$ cat src/rtl/img_proc_defs_pkg.sv
// img_proc_defs_pkg: pixel/window definitions shared by the line buffer and
// the window consumers of the image pipeline.
// Window layout: pixel p[r][c] sits at bits [8*(3r+c)+7 : 8*(3r+c)],
// r=0 is the oldest (top) row and c=0 is the oldest (left) column.

`ifndef IMG_PIX_LSB
`define IMG_PIX_LSB(r, c) (8 * (3 * (r) + (c)))
`endif

package img_proc_defs_pkg;

    localparam int PIX_W              = 8;
    localparam int WIN_W              = 9 * PIX_W;
    localparam int LINE_WIDTH_DEFAULT = 640;
    localparam int IMG_HEIGHT_DEFAULT = 480;

    // Extract pixel p[r][c] from a packed 3x3 window.
    function automatic logic [PIX_W-1:0] get_pix(input logic [WIN_W-1:0] win,
                                                 input int r, input int c);
        return win[`IMG_PIX_LSB(r, c) +: PIX_W];
    endfunction

    // 1-2-1 weighted tap sum of three pixels; max 1020, fits in 10 bits.
    function automatic logic [9:0] tap121(input logic [PIX_W-1:0] a,
                                          input logic [PIX_W-1:0] b,
                                          input logic [PIX_W-1:0] c);
        return {2'b00, a} + {1'b0, b, 1'b0} + {2'b00, c};
    endfunction

endpackage

$ cat src/rtl/sobel_abs_sat.sv
// sobel_abs_sat: combinational |Gx|+|Gy| with saturation to one 8-bit pixel.

module sobel_abs_sat (
    input  logic signed [10:0] gx,
    input  logic signed [10:0] gy,
    output logic [7:0]         mag
);

    logic [10:0] abs_x;
    logic [10:0] abs_y;
    logic [10:0] sum;

    // Magnitudes are at most 1020 each, so the sum (max 2040) fits 11 bits.
    always_comb begin
        abs_x = gx[10] ? $unsigned(-gx) : $unsigned(gx);
        abs_y = gy[10] ? $unsigned(-gy) : $unsigned(gy);
        sum   = abs_x + abs_y;
        mag   = (sum > 11'd255) ? 8'hFF : sum[7:0];
    end

endmodule

$ cat src/rtl/sobel_edge_detector.sv
// sobel_edge_detector: 3-stage Sobel gradient magnitude on a 3x3 window stream.
// Stage 1 registers the 1-2-1 column/row sums and the border flag, stage 2
// registers signed Gx/Gy, stage 3 registers the saturated (or thresholded)
// edge pixel. Latency 3, one window per clock, no backpressure.
// Optional feature macro: SOBEL_THRESH_EN (adds thresh port, binary 0/255 out).

module sobel_edge_detector
    import img_proc_defs_pkg::*;
#(
    parameter int LINE_WIDTH = LINE_WIDTH_DEFAULT,
    parameter int IMG_HEIGHT = IMG_HEIGHT_DEFAULT
`ifdef SOBEL_THRESH_EN
    ,
    parameter logic [7:0] THRESH_DEFAULT = 8'd64
`endif
) (
    input  logic         clk,
    input  logic         rst,
    input  logic [71:0]  window_in,
    input  logic         window_valid,
    input  logic         frame_start,
`ifdef SOBEL_THRESH_EN
    input  logic [7:0]   thresh,
`endif
    output logic [7:0]   edge_out,
    output logic         edge_valid,
    output logic         frame_done
);

    localparam int COL_W = (LINE_WIDTH > 1) ? $clog2(LINE_WIDTH) : 1;
    localparam int ROW_W = (IMG_HEIGHT > 1) ? $clog2(IMG_HEIGHT) : 1;
    localparam logic [COL_W-1:0] COL_LAST = COL_W'(LINE_WIDTH - 1);
    localparam logic [ROW_W-1:0] ROW_LAST = ROW_W'(IMG_HEIGHT - 1);

    // Window position counters.
    logic [COL_W-1:0] col_q, col_d, win_col;
    logic [ROW_W-1:0] row_q, row_d, win_row;

    // Stage 1: weighted sums, border flag, frame-done tag, valid.
    logic [9:0] s1_l_q, s1_l_d, s1_r_q, s1_r_d;
    logic [9:0] s1_t_q, s1_t_d, s1_b_q, s1_b_d;
    logic       s1_border_q, s1_border_d;
    logic       s1_fdone_q, s1_fdone_d;
    logic       s1_valid_q, s1_valid_d;

    // Stage 2: signed gradients.
    logic signed [10:0] s2_gx_q, s2_gx_d, s2_gy_q, s2_gy_d;
    logic               s2_border_q, s2_border_d;
    logic               s2_fdone_q, s2_fdone_d;
    logic               s2_valid_q, s2_valid_d;

    // Stage 3: output registers.
    logic [7:0] edge_q, edge_d;
    logic       edge_valid_q, edge_valid_d;
    logic       frame_done_q, frame_done_d;

`ifdef SOBEL_THRESH_EN
    // Threshold travels with its window so a change never retimes older ones.
    logic [7:0] s1_thresh_q, s1_thresh_d;
    logic [7:0] s2_thresh_q, s2_thresh_d;
`endif

    logic [7:0] p00, p01, p02, p10, p12, p20, p21, p22;
    logic [7:0] mag;

    // The centre pixel has zero weight in both Sobel kernels.
    logic [7:0] unused_center;
    assign unused_center = get_pix(window_in, 1, 1);

    // Counter update and stage-1 arithmetic.
    always_comb begin
        // NOTE: every _d gets a value on every path here, so no latch can be inferred.
        p00 = get_pix(window_in, 0, 0);
        p01 = get_pix(window_in, 0, 1);
        p02 = get_pix(window_in, 0, 2);
        p10 = get_pix(window_in, 1, 0);
        p12 = get_pix(window_in, 1, 2);
        p20 = get_pix(window_in, 2, 0);
        p21 = get_pix(window_in, 2, 1);
        p22 = get_pix(window_in, 2, 2);

        // frame_start wins: the coincident window is treated as col 0, row 0.
        win_col = frame_start ? '0 : col_q;
        win_row = frame_start ? '0 : row_q;
        col_d   = win_col;
        row_d   = win_row;
        if (window_valid) begin
            if (win_col == COL_LAST) begin
                col_d = '0;
                row_d = (win_row == ROW_LAST) ? '0 : win_row + 1'b1;
            end else begin
                col_d = win_col + 1'b1;
            end
        end

        s1_l_d      = tap121(p00, p10, p20);
        s1_r_d      = tap121(p02, p12, p22);
        s1_t_d      = tap121(p00, p01, p02);
        s1_b_d      = tap121(p20, p21, p22);
        // The first two windows of a line still hold pixels of the previous line.
        s1_border_d = (win_col < COL_W'(2));
        s1_fdone_d  = window_valid && (win_col == COL_LAST) && (win_row == ROW_LAST);
        s1_valid_d  = window_valid;
`ifdef SOBEL_THRESH_EN
        s1_thresh_d = window_valid ? thresh : s1_thresh_q;
`endif
    end

    // Stage-2 gradients and stage-3 output selection.
    always_comb begin
        s2_gx_d      = $signed({1'b0, s1_r_q}) - $signed({1'b0, s1_l_q});
        s2_gy_d      = $signed({1'b0, s1_b_q}) - $signed({1'b0, s1_t_q});
        s2_border_d  = s1_border_q;
        s2_fdone_d   = s1_fdone_q;
        s2_valid_d   = s1_valid_q;
`ifdef SOBEL_THRESH_EN
        s2_thresh_d  = s1_valid_q ? s1_thresh_q : s2_thresh_q;
        // S >= thr equals min(S,255) >= thr because thr never exceeds 255.
        edge_d       = (mag >= s2_thresh_q) ? 8'hFF : 8'h00;
`else
        edge_d       = mag;
`endif
        if (s2_border_q) begin
            edge_d = 8'h00;
        end
        edge_valid_d = s2_valid_q;
        frame_done_d = s2_fdone_q;
    end

    sobel_abs_sat u_abs_sat (
        .gx  (s2_gx_q),
        .gy  (s2_gy_q),
        .mag (mag)
    );

    // All state: counters, pipeline data, valid and frame-done tags.
    always_ff @(posedge clk or posedge rst) begin
        if (rst) begin
            // NOTE: data registers are reset too, so nothing stale can appear after release.
            col_q        <= '0;
            row_q        <= '0;
            s1_l_q       <= '0;
            s1_r_q       <= '0;
            s1_t_q       <= '0;
            s1_b_q       <= '0;
            s1_border_q  <= 1'b0;
            s1_fdone_q   <= 1'b0;
            s1_valid_q   <= 1'b0;
            s2_gx_q      <= '0;
            s2_gy_q      <= '0;
            s2_border_q  <= 1'b0;
            s2_fdone_q   <= 1'b0;
            s2_valid_q   <= 1'b0;
            edge_q       <= '0;
            edge_valid_q <= 1'b0;
            frame_done_q <= 1'b0;
`ifdef SOBEL_THRESH_EN
            s1_thresh_q  <= THRESH_DEFAULT;
            s2_thresh_q  <= THRESH_DEFAULT;
`endif
        end else begin
            // NOTE: non-blocking, so each stage captures the previous stage's pre-edge value.
            col_q        <= col_d;
            row_q        <= row_d;
            s1_l_q       <= s1_l_d;
            s1_r_q       <= s1_r_d;
            s1_t_q       <= s1_t_d;
            s1_b_q       <= s1_b_d;
            s1_border_q  <= s1_border_d;
            s1_fdone_q   <= s1_fdone_d;
            s1_valid_q   <= s1_valid_d;
            s2_gx_q      <= s2_gx_d;
            s2_gy_q      <= s2_gy_d;
            s2_border_q  <= s2_border_d;
            s2_fdone_q   <= s2_fdone_d;
            s2_valid_q   <= s2_valid_d;
            edge_q       <= edge_d;
            edge_valid_q <= edge_valid_d;
            frame_done_q <= frame_done_d;
`ifdef SOBEL_THRESH_EN
            s1_thresh_q  <= s1_thresh_d;
            s2_thresh_q  <= s2_thresh_d;
`endif
        end
    end

    assign edge_out   = edge_q;
    assign edge_valid = edge_valid_q;
    assign frame_done = frame_done_q;

endmodule

$ cat config.mk
export PLATFORM = ihp-sg13g2
export DESIGN_NAME = sobel_edge_detector
export DESIGN_NICKNAME = d
export VERILOG_FILES = /design/src/rtl/img_proc_defs_pkg.sv /design/src/rtl/sobel_abs_sat.sv /design/src/rtl/sobel_edge_detector.sv
export SDC_FILE = /design/constraint.sdc
export NUM_CORES = 1
export LEC_CHECK = 0
export BUFFER_PORTS_ARGS = -buffer_cell sg13g2_buf_2
export CAP_MARGIN = 30
export CELL_PAD_IN_SITES_DETAIL_PLACEMENT = 2
export CELL_PAD_IN_SITES_GLOBAL_PLACEMENT = 2
export CORE_MARGIN = 22
export CORE_UTILIZATION = 42
export DETAILED_ROUTE_END_ITERATION = 8
export GPL_TIMING_DRIVEN = 0
export PLACE_DENSITY = 0.93
export SLEW_MARGIN = 20
export SYNTH_ARGS = -nofsm -noshare
export SYNTH_HDL_FRONTEND = slang
export SYNTH_HIERARCHICAL = 1
export SYNTH_SLANG_ARGS = --single-unit
export TNS_END_PERCENT = 100
$ cat constraint.sdc
create_clock -name clk -period 3.9 [get_ports clk]
set_clock_uncertainty 0.1 [all_clocks]
set_input_delay 0.78 -clock clk [delete_from_list [all_inputs] [get_ports clk]]
set_output_delay 0.78 -clock clk [all_outputs]
set_load 0.05 [all_outputs]
* Word level (Yosys, flattened, before mapping)
Index checks and enable logic that the tools add are counted.
** Word-level totals
- Logic and storage cells :: 49
- Input port bits :: 76
- Flip-flop bits (word level) :: 97
** Cells by class
- Muxes and demuxes :: 11
- Reduce and logical (&&, ||, !) cells :: 2
- Eq/ne operators :: 2
- Order comparisons :: 2
- Add/subtract/negate cells :: 15
** Operators by type and width (number)
- adder 10 x 8 -> 10 bit :: 4
- adder 8 x 9 -> 10 bit :: 4
- two-way mux 9 bit :: 4
- two-way mux 10 bit :: 3
- two-way mux 11 bit :: 2
- negation 11 bit :: 2
- subtractor 10 x 10 -> 11 bit :: 2
- two-way mux 8 bit :: 2
- adder 11 bit :: 1
- greater-than comparator 11 x 8 -> 1 bit (second input constant) :: 1
- adder 10 x 1 -> 10 bit (second input constant) :: 1
- == test 10 bit (second input constant) :: 1
- less-than comparator 10 x 2 -> 1 bit (second input constant) :: 1
- adder 9 x 1 -> 9 bit (second input constant) :: 1
- == test 9 bit (second input constant) :: 1
- logical AND 1 bit :: 2

* Depth between registers and ports, before layout
Gate-level depths: netlist of the first run.
- Word-level depth :: 6
- Depth in mapped cells :: 15
- Depth with buffers taken out :: 10

* Cells and area by module
Netlist of the first run, hierarchy kept.
** By module, submodules not included
- sobel_edge_detector :: times used 1, area an instance 13502.3 um^2, seq. area each 4751.9 um^2, cells each 936
- sobel_abs_sat :: times used 1, area an instance 1529.4 um^2, seq. area each 0.0 um^2, cells each 149

* Worst setup path after synthesis of the first run
Ideal clock, no wire load.
- Path type :: input port to flip-flop
- Start point :: input window_in[68]
- End point :: register s1_r_q[8]
- Cell stages on the path :: 14
- Slack :: 1.327 ns
- Data required time :: 3.677 ns
- Arrival time :: 2.350 ns
- Library setup time :: 0.123 ns
- Path through :: buf_8 -> xnor2_1 -> xnor2_1 -> a21oi_2 -> o21ai_1 -> o21ai_1 -> buf_4 -> a221oi_1 -> buf_2 -> and3_1 -> buf_8 -> mux2_1 -> a221oi_1 -> xor2_1
** On the way
- Cells in the longest elaborated chain, start to end :: 1
** Ends and longest elaborated chain
- start, declared :: line sobel_edge_detector.sv:19 : input logic [71:0] window_in,
- adder 10 x 8 -> 10 bit :: line img_proc_defs_pkg.sv:27 : return {2'b00, a} + {1'b0, b, 1'b0} + {2'b00, c};
- via s1_r_d[8] :: line sobel_edge_detector.sv:40 : logic [9:0] s1_l_q, s1_l_d, s1_r_q, s1_r_d;
- end signal, assigned :: line sobel_edge_detector.sv:166 : s1_r_q <= s1_r_d;
- end, declared :: line sobel_edge_detector.sv:40
The timed path passes the listed nets, and every way through them passes these cells.

* Worst setup path in the final report of the first run
- Start point :: input window_in[50]
- End point :: register s1_l_q[8]
** On the way
- Cells in the longest elaborated chain, start to end :: 1
** Ends and longest elaborated chain
- adder 10 x 8 -> 10 bit :: line img_proc_defs_pkg.sv:27
- via s1_l_d[8] :: line sobel_edge_detector.sv:40
- end signal, assigned :: line sobel_edge_detector.sv:165 : s1_l_q <= s1_l_d;
- end, declared :: line sobel_edge_detector.sv:40
The timed path passes the listed nets, and every way through them passes these cells.

==> summary.txt, run 1 <==
Critical path
  • Reg-to-reg critical path startpoint: s2_gx_q[0]
  • Data arrival at the endpoint of the critical path: 2.88 ns
  • Crit path required time: 3.97 ns
  • Length in cells of the worst reg-to-reg path: 12
  • Kind of start point of the critical path: input pin
  • Register-to-register setup slack: between 1.5 and 2 ns
  • Worst setup path class: in -> reg
  • Crit. End Element: flop
  • Reg-to-Reg End: edge_out[6]
  • Worst setup path start: window_in[50]
  • Maximum fanout count along the critical path: 8
  • Capturing element of the worst setup path: s1_l_q[8]

Synth
  • Total nets after synthesis: approximately 1200
  • Synth top area share: a little under a third
  • Count of warnings emitted by yosys: 4
  • Cell type with the largest total area after synthesis: sg13g2_dfrbpq_1
  • Leading post-synthesis cells by cell area: sg13g2_dfrbpq_1 32%, sg13g2_xnor2_1 13%, sg13g2_o21ai_1 6.1%
  • Sequential fraction of the synthesis area: around a third
  • Cell variety after synth: 34
  • Most instantiated flip-flop cell in the synthesis netlist: sg13g2_dfrbpq_1
  • Average cell area after synthesis: ~14 um2
  • Synth Instances: 1085
  • Synthesized cell area: 15000 um2
  • Flop and latch count out of synthesis: 97

Clock tree
  • Post-CTS Setup Bufs: 0
  • Clock latency reported for the late side of the worst-skew pair: approximately 0.31 ns
  • Clock transition time at the flip-flop clock pins of the worst setup and hold paths: approximately 0.030 ns
  • Clock tree from TritonCTS: done
  • Number of hold-repair buffers added at the cts stage: 0
  • Clock buffers created by TritonCTS: 17
  • Total clock sinks: 97
  • Count of cells resized by post-cts repair: 0
  • CTS Buffer Depth: 2
  • Root buffer cell: sg13g2_buf_8
  • CTS H-tree lvls: 4

Timing
  • Post-layout worst setup margin: roughly 1.1 ns
  • Final slew viol count: 0
  • Final setup violation count: 0
  • Min Clock Period, post-route: between 2 and 3 ns
  • Actual slew at the worst max-slew pin: 0.582 ns
  • Count of endpoints failing hold in the final timing report: 0
  • Number of max-fanout violations in the final report: 1
  • Period utilization: 71.9%
  • Peak Freq: ~0.36 GHz
  • Setup tns final: 0 ns
  • Unrepaired setup endpoints after global routing: false
  • Slew margin rel.: roughly three quarters

Layout
  • Sequential cell area in the final layout: ~4800 um2
  • Ant diodes: 0
  • Number of filler instances in the final layout: between 2000 and 2500
  • Multi-input logic area: just over 9000 um2
  • Share of post-route cells with drive strength above 1: 9.80%
  • Area added between synthesis and finish: 10.2%
  • Most frequent cells in the layout: 135 x sg13g2_xnor2_1, 101 x sg13g2_o21ai_1, 97 x sg13g2_dfrbpq_1
  • Final core utilization: 47.4%
  • Number of nets in the layout: about 1300
  • Most common library cell in the layout ignoring fill and taps: sg13g2_xnor2_1
  • Post-route insts no fill: about 1200

Placement
  • Gpl congestion: ~0.52
  • Number of cells after detailed placement: 1172
  • Detailed-placement wirelength estimate: about 27000 um
  • DP Worst Slack: between 0.8 and 0.9 ns
  • Number of input and output port buffers inserted: 42

Run status
  • Violated checks: max-fanout violations
  • Status: finished with violations

GRT
  • Via count of the first global-routing pass: roughly 8000
  • Global route overflow: 0
  • Number of antenna violations at the first check in global routing: 0
  • Pin count of the biggest net entering global routing: 17
  • Wire length of the first global-routing pass: approximately 56000 um
  • Aggregate global-route resource usage: under 10%

Route
  • Number of routed nets with antenna violations: 0
  • Total DRC errors in the routed layout: 0
  • 1st-pass router iterations: 5
  • Detailed-route wire length per cell: ~29 um
  • Vias post-DR: 7716
  • Number of design-rule violations left by the first detailed-router iteration: between 300 and 400
  • Total routed wirelength: 35000 um
  • Via density per instance: around 6.4

Hold path
  • Worst Hold Class: reg -> reg

Floorplan
  • Count of pins on the block boundary: between 80 and 90
  • Die ar.: roughly 54000 um2
  • Starting utilization of the core area: 43.0%
  • Tap cell instance count: 0
  • Standard-cell row count: 49
  • Chip height: ~230 um
  • Core area: between 30000 and 40000 um2
  • DIE WIDTH: 233 um

Power
  • Reported leakage power: around 1.2 uW
  • Power density over the cells: around 270 nW/um2
  • Worst voltage drop across the vdd grid: 11.3 mV

Run
  • Maxcap violations: 0
cells by family after synthesis:
| family | Yosys count | synth area share [%] |
|---|---|---|
| buffers and inverters | 131 | 8.12 |
| AOI/OAI and AO/OA | 225 | 15.4 |
| xor gates and xnor gates | 174 | 16.8 |
| DFF | 97 | 31.6 |
| muxes | 7 | 0.857 |
| and+or+nand+nor | 451 | 27.2 |
power breakdown:
part / total (uW) / switching [uW] / internal, uW
Combinational: 1750 / 988 / 760
Clock: 942 / 315 / 626
Sequential: 1840 / 143 / 1700
state kept, by name, indices dropped and copies added, names as in the netlist, 8 cells and up:
register and cells:
s2_gy_q 11, s1_r_q 10, s1_l_q 10, s1_t_q 10
edge_out 8, row_q 9, col_q 10, s1_b_q 10
s2_gx_q 11
metal layers:
layer,vias to the layer above,track usage (%),part of all wire [%],wire length [um]
Metal4,0,0,2.0,693
Metal1,3994,-,-,-
Metal3,107,11.8,39,13600
Metal5,-,0,0,0
Metal2,3615,24.1,59,20700
layout make-up:
class	count	share of cell area, %
clock buffers	17	4.52
inverters	44	1.45
multi-input cells	857	54.7
clock inverters	15	0.493
plain buffers	87	5.92
flip-flops and latches	97	28.7
repair buffers	87	4.27
how the worst min path moves through the flow:
| stage | start | to | slack [ns] | cells past startpoint |
|---|---|---|---|---|
| after detailed placement | s1_border_q | s2_border_q | 0.09 | 0 |
| after global placement | s1_border_q | s2_border_q | 0.09 | 0 |
| after floorplan | edge_valid_d | edge_valid | 0.08 | 0 |
| final | s1_fdone_q | frame_done_d | 0.09 | 0 |
| after CTS | s1_fdone_q | frame_done_d | 0.1 | 0 |
| after global routing | s1_fdone_q | frame_done_d | 0.10 | 0 |
worst max-delay path: stages:
cell	delay [ns]
sg13g2_buf_8	0.05
sg13g2_buf_1	0.17
sg13g2_xnor2_1	0.22
sg13g2_nor2_1	0.09
sg13g2_a21oi_1	0.17
sg13g2_nand4_1	0.30
sg13g2_a21oi_1	0.26
sg13g2_a21oi_2	0.13
sg13g2_buf_1	0.16
sg13g2_o21ai_1	0.13
sg13g2_and4_1	0.17
sg13g2_nand3_1	0.10
sg13g2_xnor2_1	0.13
metrics by stage:
stage	instance area (um2)	hold WS, ns	power [uW]
2_1_floorplan	15000	0.0836	3130
4_1_cts	16600	0.0963	4540
6_report	16600	0.0946	4530
5_1_grt	16600	0.102	4770
3_3_place_gp	15400	0.0855	3410
3_5_place_dp	15700	0.0878	3520
synthesized netlist by cell type (18+ instances only):
cell type	instances
sg13g2_nand2_1	73
sg13g2_a21o_1	20
sg13g2_or2_1	19
sg13g2_nand2b_1	50
sg13g2_buf_1	44
sg13g2_inv_1	44
sg13g2_xnor2_1	135
sg13g2_xor2_1	39
sg13g2_and2_1	32
sg13g2_nor3_1	28
sg13g2_a21oi_1	55
sg13g2_buf_4	18
sg13g2_nand4_1	27
sg13g2_o21ai_1	101
sg13g2_a221oi_1	21
sg13g2_nor4_1	21
sg13g2_nor2_1	77
sg13g2_dfrbpq_1	97
sg13g2_nor2b_1	39
sg13g2_nand3_1	40
Note: power is estimated with default switching activity, not from simulation.
==> run 2, diff against run 1 <==
--- a/config.mk
+++ b/config.mk
@@ -10,10 +10,10 @@
 export CELL_PAD_IN_SITES_DETAIL_PLACEMENT = 2
 export CELL_PAD_IN_SITES_GLOBAL_PLACEMENT = 2
 export CORE_MARGIN = 22
-export CORE_UTILIZATION = 42
+export CORE_UTILIZATION = 39
 export DETAILED_ROUTE_END_ITERATION = 8
 export GPL_TIMING_DRIVEN = 0
-export PLACE_DENSITY = 0.93
+export PLACE_DENSITY = 0.87
 export SLEW_MARGIN = 20
 export SYNTH_ARGS = -nofsm -noshare
 export SYNTH_HDL_FRONTEND = slang
==> constraint.sdc (replaced) <==
create_clock -name clk -period 2.85 [get_ports clk]
set_clock_uncertainty 0.1 [all_clocks]
set_input_delay 0.57 -clock clk [delete_from_list [all_inputs] [get_ports clk]]
set_output_delay 0.57 -clock clk [all_outputs]
set_load 0.05 [all_outputs]
==> run 2 against run 1 <==
  * The flow still finishes with violations (max-fanout violations)
  * Register-to-register slack got worse by 1.0 ns
  * Sequential power increased by 36%
  * Worst hold slack improved by 0.0029 ns
  * Cell area barely moved
  * Global-route usage fell by 1.0 points
  * Count of clock-buffer cells in the layout unchanged
  * Sequential share of layout area is essentially flat
  * Critical path type unchanged
  * Largest cell class unchanged
  * Largest power group unchanged
==> summary.txt, run 2 (synthesis gave the netlist of run 1 again) <==
Route
  • Total routed wirelength: ~33000 um
  • Total DRC errors in the routed layout: 0
  • Metal2 Wirelength: slightly below 20000 um
  • Via density per instance: about 6.3
  • Detailed-route wire length per cell: roughly 28 um
  • Detailed-routed wire length on Metal3: 13200 um
  • Metal4 Wirelength: just under 700 um
  • Number of design-rule violations left by the first detailed-router iteration: ~320
  • Number of routed nets with antenna violations: 0
  • Vias post-DR: ~7600
  • 1st-pass router iterations: 5

Timing
  • Final slew viol count: 0
  • Actual slew at the worst max-slew pin: 0.673 ns
  • Count of endpoints failing hold in the final timing report: 0
  • Min Clock Period, post-route: between 2 and 3 ns
  • Post-layout worst setup margin: around 0.30 ns
  • Slew margin rel.: between 70% and 80%
  • Final-layout worst hold slack: roughly 0.1 ns
  • Peak Freq: approximately 0.39 GHz
  • Number of max-fanout violations in the final report: 1
  • Period utilization: roughly nine tenths
  • Unrepaired setup endpoints after global routing: false
  • Final setup violation count: 0

Layout
  • Share of post-route cells with drive strength above 1: under 10%
  • Sequential cell area in the final layout: roughly 4800 um2
  • Cell area after layout: roughly 17000 um2
  • Most frequent cells in the layout: 135 x sg13g2_xnor2_1, 101 x sg13g2_o21ai_1, 97 x sg13g2_dfrbpq_1
  • Area added between synthesis and finish: 10.2%
  • Post-route insts no fill: around 1200
  • Number of nets in the layout: between 1000 and 1500
  • Number of filler instances in the final layout: between 2000 and 3000
  • Leading registers by flop count: s2_gx_q: 11 flops, s2_gy_q: 11 flops
  • Multi-input logic area: ~9100 um2
  • Most common library cell in the layout ignoring fill and taps: sg13g2_xnor2_1
  • Ant diodes: 0

Floorplan
  • Count of pins on the block boundary: 86
  • Standard-cell row count: 51
  • Starting utilization of the core area: between 30% and 40%
  • Chip height: ~240 um
  • Tap cell instance count: 0
  • DIE WIDTH: around 240 um
  • Core area: between 30000 and 40000 um2
  • Die ar.: about 58000 um2

Critical path
  • Data arrival at the endpoint of the critical path: 2.60 ns
  • Worst setup path class: in -> reg
  • Maximum fanout count along the critical path: 8
  • Kind of start point of the critical path: input pin
  • Worst setup path start: window_in[17]
  • Crit path required time: between 2 and 3 ns
  • Crit. End Element: flop
  • Reg-to-reg critical path startpoint: s1_t_q[0]

Placement
  • Number of input and output port buffers inserted: 42
  • Gpl congestion: 0.523
  • Placed cell area: 15700 um2
  • DP Worst Slack: -0.0150 ns
  • Number of cells after detailed placement: approximately 1200
  • Detailed-placement wirelength estimate: around 27000 um

Clock tree
  • Root buffer cell: sg13g2_buf_8
  • CTS H-tree lvls: 4
  • Clock buffers created by TritonCTS: 17
  • Total clock sinks: slightly below 100
  • Number of hold-repair buffers added at the cts stage: 0
  • Post-CTS Setup Bufs: 0
  • Clock latency reported for the late side of the worst-skew pair: around 0.3 ns
  • Clock transition time at the flip-flop clock pins of the worst setup and hold paths: roughly 0.030 ns
  • CTS Buffer Depth: 2
  • Count of cells resized by post-cts repair: 0
  • Clock tree from TritonCTS: done

GRT
  • Global route overflow: 0
  • Aggregate global-route resource usage: roughly 7.6%
  • Number of antenna violations at the first check in global routing: 0
  • Via count of the first global-routing pass: approximately 8100
  • Wire length of the first global-routing pass: 52800 um
  • Pin count of the biggest net entering global routing: 17

Run status
  • Violated checks: max-fanout violations
  • Status: finished with violations

Run
  • Maxcap violations: 0

Power
  • Comb pwr share: 38.2%
  • Worst voltage drop across the vdd grid: around 7.5 mV
  • Switching power of the nets: between 1500 and 2000 uW
  • Clock network fraction of total power: 20.9%
  • Net Sw Frac: 31.3%
  • Power density over the cells: about 370 nW/um2
  • Internal Dissipation: between 4000 and 5000 uW
  • Portion of total power attributed to sequential cells: between 40% and 50%
  • Reported leakage power: 1.38 uW

Hold path
  • Worst Hold Class: reg -> reg
  • Worst hold path startpoint: edge_valid_d
## run 2: cell count changes in the layout (fill, tap and decap cells not counted), sizes merged
cell | before | now
buf | 191 | 190
## run 2: per-layer routing
| metal | track usage (%) | vias up | share of wire (%) |
|---|---|---|---|
| Metal2 | 20.7 | 3461 | 58 |
| Metal4 | 0.0378 | 0 | 2.0 |
| Metal1 | - | 3983 | - |
| Metal3 | 10.8 | 106 | 40 |
| Metal5 | 0 | - | 0 |
## run 2: through the flow
step	TNS [ns]	total power [uW]	util [%]
floorplan	0	4290	-
global placement	-27.47	4670	40.8
detailed placement	-0.0150	4830	41.7
CTS	0	6170	43.9
global route	0	6510	43.9
finish	0	6140	43.9
## run 2: critical path, cell delays in order
cell	delay, ns
sg13g2_buf_4	0.07
sg13g2_buf_1	0.17
sg13g2_nor2b_1	0.17
sg13g2_nand3_1	0.11
sg13g2_and3_1	0.11
sg13g2_buf_1	0.10
sg13g2_a21oi_1	0.09
sg13g2_o21ai_1	0.07
sg13g2_buf_4	0.10
sg13g2_a221oi_1	0.20
sg13g2_buf_2	0.16
sg13g2_and3_1	0.16
sg13g2_buf_8	0.09
sg13g2_mux2_1	0.15
sg13g2_a221oi_1	0.11
sg13g2_xor2_1	0.17
## run 2: final timing paths
check | end | slack, ns | depth (start not counted)
min reg2reg | edge_valid | 0.1 | 0
max in group asynchronous | s1_b_q[0] | 1.25 | 6
max | s1_r_q[8] | 0.30 | 16
max reg2reg | s2_gy_q[9] | 0.66 | 10
min in group asynchronous | row_q[6] | 0.60 | 3
min | edge_valid | 0.1 | 0
## run 2: power by group through the flow
stage	registers, uW	logic, uW	clock network, uW
after floorplan	2490	1800	0
after global placement	2520	2160	0
after detailed placement	2520	2310	0
after CTS	2510	2350	1310
after global routing	2540	2600	1360
final	2510	2340	1280
## run 2: cell type report
class	count	area share, %
plain buffers	87	5.93
clock buffers	17	4.52
clock inverters	15	0.493
inverters	44	1.45
multi-input cells	857	54.7
flip-flops and latches	97	28.7
repair buffers	86	4.23
==> run 3, diff against run 2 <==
--- a/config.mk
+++ b/config.mk
@@ -7,16 +7,15 @@
 export LEC_CHECK = 0
 export BUFFER_PORTS_ARGS = -buffer_cell sg13g2_buf_2
 export CAP_MARGIN = 30
-export CELL_PAD_IN_SITES_DETAIL_PLACEMENT = 2
+export CELL_PAD_IN_SITES_DETAIL_PLACEMENT = 0
 export CELL_PAD_IN_SITES_GLOBAL_PLACEMENT = 2
 export CORE_MARGIN = 22
 export CORE_UTILIZATION = 39
 export DETAILED_ROUTE_END_ITERATION = 8
 export GPL_TIMING_DRIVEN = 0
-export PLACE_DENSITY = 0.87
+export PLACE_DENSITY = 0.88
 export SLEW_MARGIN = 20
 export SYNTH_ARGS = -nofsm -noshare
 export SYNTH_HDL_FRONTEND = slang
-export SYNTH_HIERARCHICAL = 1
 export SYNTH_SLANG_ARGS = --single-unit
 export TNS_END_PERCENT = 100
==> run 3 against run 2 <==
  * The flow still finishes with violations (max-fanout violations)
  * Utilization decreased by 0.40 points
  * Critical path depth increased by 4
  * Combinational power decreased by 17%
  * Global-route usage decreased by 1.5 points
  * First-iteration DRC count decreased by 22%
  * Power decreased by 8.1%
  * Die area decreased by 1.9%
  * Setup slack got worse by 0.12 ns
  * Area after synthesis decreased by 2.3%
  * Largest cell class unchanged
==> summary.txt, run 3 <==
Run status
  • Status: finished with violations
  • Violated checks: max-fanout violations

Layout
  • Ant diodes: 0
  • Final core utilization: roughly 43%
  • Share of post-route cells with drive strength above 1: under 10%
  • Most frequent cells in the layout: 140 x sg13g2_xnor2_1, 102 x sg13g2_o21ai_1, 97 x sg13g2_dfrbpq_1
  • Most common library cell in the layout ignoring fill and taps: sg13g2_xnor2_1
  • Leading registers by flop count: s2_gx_q: 11 flops, s2_gy_q: 11 flops
  • Area added between synthesis and finish: 10.7%
  • Number of filler instances in the final layout: 2343
  • Number of nets in the layout: about 1300
  • Cell area after layout: 16300 um2

Synth
  • Most instantiated flip-flop cell in the synthesis netlist: sg13g2_dfrbpq_1
  • Top-count cell post-synth: sg13g2_xnor2_1
  • Leading post-synthesis cells by cell area: sg13g2_dfrbpq_1 32%, sg13g2_xnor2_1 14%, sg13g2_o21ai_1 6.3%
  • List of most frequent post-synthesis cells: 140 x sg13g2_xnor2_1, 102 x sg13g2_o21ai_1, 97 x sg13g2_dfrbpq_1, 95 x sg13g2_nor2_1, 73 x sg13g2_nand2_1
  • Synth Instances: 1069
  • Flop and latch count out of synthesis: between 90 and 100
  • Cell type with the largest total area after synthesis: sg13g2_dfrbpq_1
  • Sequential fraction of the synthesis area: approximately a third
  • Total nets after synthesis: 1145
  • Count of warnings emitted by yosys: 1
  • Average cell area after synthesis: roughly 14 um2
  • Synth top area share: 32.4%
  • Synthesized cell area: 14700 um2
  • Cell variety after synth: 38

Critical path
  • Kind of cell with the highest combined delay on the critical path: simple AND/OR/NAND/NOR gates
  • Crit. End Element: flop
  • Worst-path cell chain: buf_4 -> buf_2 -> a21o_1 -> nand4_1 -> and2_1 -> buf_2 -> nand3_1 -> nand4_1 -> buf_2 -> nand2_2 -> a221oi_1 -> buf_2 -> a221oi_1 -> nor4_2 -> buf_2 -> buf_8 -> buf_2 -> a21o_1 -> nand4_1 -> nor3_2
  • Register-to-register setup slack: roughly 0.7 ns
  • Slowest stage delay, CP: approximately 0.16 ns
  • Worst setup path class: in -> reg
  • Length in cells of the worst reg-to-reg path: 12
  • Reg-to-Reg End: edge_out[5]
  • Cell depth of the worst setup path: 20
  • Buffering stage count on the worst path with inverters included: 8
  • Kind of start point of the critical path: input pin
  • Slowest cell on crit path: sg13g2_a21o_1
  • Crit path top cell by count: sg13g2_buf_2
  • Reg-to-reg critical path startpoint: s2_gx_q[0]
  • Maximum fanout count along the critical path: 8
  • Data arrival at the endpoint of the critical path: between 2 and 3 ns
  • Crit path required time: ~2.9 ns

Hold path
  • Worst Hold Class: reg -> reg
  • Terminating pin of the worst hold path: s2_border_q
  • Cell depth of the worst hold path: 0
  • Worst hold path startpoint: s1_border_q

Floorplan
  • Die ar.: ~57000 um2
  • Count of pins on the block boundary: 86
  • Standard-cell row count: 51
  • Chip height: 238 um
  • Core area: around 37000 um2
  • Tap cell instance count: 0
  • DIE WIDTH: 238 um
  • Starting utilization of the core area: about two fifths

Placement
  • DP Worst Slack: -0.357 ns
  • Gpl congestion: 0.500
  • Detailed-placement wirelength estimate: between 20000 and 25000 um
  • Placed cell area: around 15000 um2
  • Number of input and output port buffers inserted: 39

Timing
  • Setup tns final: 0 ns
  • Peak Freq: between 0.3 and 0.4 GHz
  • Actual slew at the worst max-slew pin: ~0.29 ns
  • Count of endpoints failing hold in the final timing report: 0
  • Period utilization: a little over nine tenths
  • Final slew viol count: 0
  • Number of max-fanout violations in the final report: 1
  • Min Clock Period, post-route: 2.67 ns
  • Final setup violation count: 0
  • Slew margin rel.: about 89%
  • Post-layout worst setup margin: 0.176 ns

Clock tree
  • Clock tree from TritonCTS: done
  • Root buffer cell: sg13g2_buf_8
  • Number of hold-repair buffers added at the cts stage: 0
  • Total clock sinks: 97
  • Clock buffers created by TritonCTS: 17
  • Clock transition time at the flip-flop clock pins of the worst setup and hold paths: around 0.030 ns
  • CTS Buffer Depth: 2
  • Clock latency reported for the late side of the worst-skew pair: approximately 0.30 ns
  • CTS H-tree lvls: 4

Route
  • Total routed wirelength: 26300 um
  • Detailed-route wire length per cell: ~22 um
  • Total DRC errors in the routed layout: 0
  • Number of routed nets with antenna violations: 0
  • Via density per instance: ~6
  • Number of design-rule violations left by the first detailed-router iteration: around 250
  • Vias post-DR: approximately 7000
  • 1st-pass router iterations: 5

Power
  • Power density over the cells: around 350 nW/um2
  • Reported leakage power: ~1.4 uW
  • Worst voltage drop across the vdd grid: ~5.7 mV

GRT
  • Global route overflow: 0
  • Number of antenna violations at the first check in global routing: 0
  • Pin count of the biggest net entering global routing: 17
  • Wire length of the first global-routing pass: roughly 42000 um
  • Aggregate global-route resource usage: 6.12%
  • Via count of the first global-routing pass: slightly above 7000

Run
  • Maxcap violations: 0
-- run 3: cell count changes after synthesis, moves of 8 or more --
| cell | change |
|---|---|
| sg13g2_a21oi_1 | +11 |
| sg13g2_a21oi_2 | -8 |
| sg13g2_a221oi_1 | -9 |
| sg13g2_buf_1 | +8 |
| sg13g2_buf_4 | -10 |
| sg13g2_nand3_1 | -11 |
| sg13g2_nand3b_1 | +8 |
| sg13g2_nor2_1 | +18 |
| sg13g2_nor4_1 | -10 |
-- run 3: cells by family after synthesis --
logic type | Yosys count | synth area share, %
AOI/OAI and AO/OA | 226 | 15.4
xor gates and xnor gates | 176 | 17.4
buffers and inverters | 129 | 7.79
DFF | 97 | 32.4
muxes | 4 | 0.507
and+or+nand+nor | 437 | 26.6
-- run 3: how the worst max path moves through the flow --
stage	endpoint	slack [ns]	startpoint
after global routing	s1_l_q[8]	-0.001	window_in[48]
after detailed placement	s1_l_q[8]	-0.36	window_in[1]
after CTS	s1_l_q[8]	0.03	window_in[48]
after global placement	s1_b_q[1]	-0.30	rst
final	s1_l_q[8]	0.18	window_in[48]
after floorplan	col_q[0]	0.30	rst
-- run 3: metrics by stage --
stage,power [uW],hold WS [ns],std cells
floorplan,4050,0.0836,1069
global placement,4370,0.0861,1108
detailed placement,4400,0.0881,1153
CTS,5680,0.0929,1187
global route,5980,0.0672,1190
finish,5640,0.0864,1190
-- run 3: layout make-up --
class                      count  area (um2)  area share (%)
sequential                    97        4750            29.2
multi-input combinational    843        8790            54.1
clock buffer                  17         749            4.61
clock inverter                15        81.6           0.502
timing repair buffer          89         733            4.51
inverter                      48         263            1.62
buffer                        81         880            5.41
-- run 3: layer usage --
layer   wire length [um]  GRT usage, %  vias to the layer above
Metal1                 -             -                     3873
Metal2             14200          15.4                     3059
Metal3             11400          9.70                      107
Metal4               586             0                        0
Metal5                 0             0                        -
-- run 3: report_power, final --
group	internal [uW]	switching [uW]
Sequential	2310	135
Combinational	923	1010
Clock	855	397
Total	4090	1550
-- run 3: what timing repair did --
item	CTS	global route
gates resized for setup	0	7
pin swaps	1	2
setup endpoints to repair	1	2
setup buffers	2	3
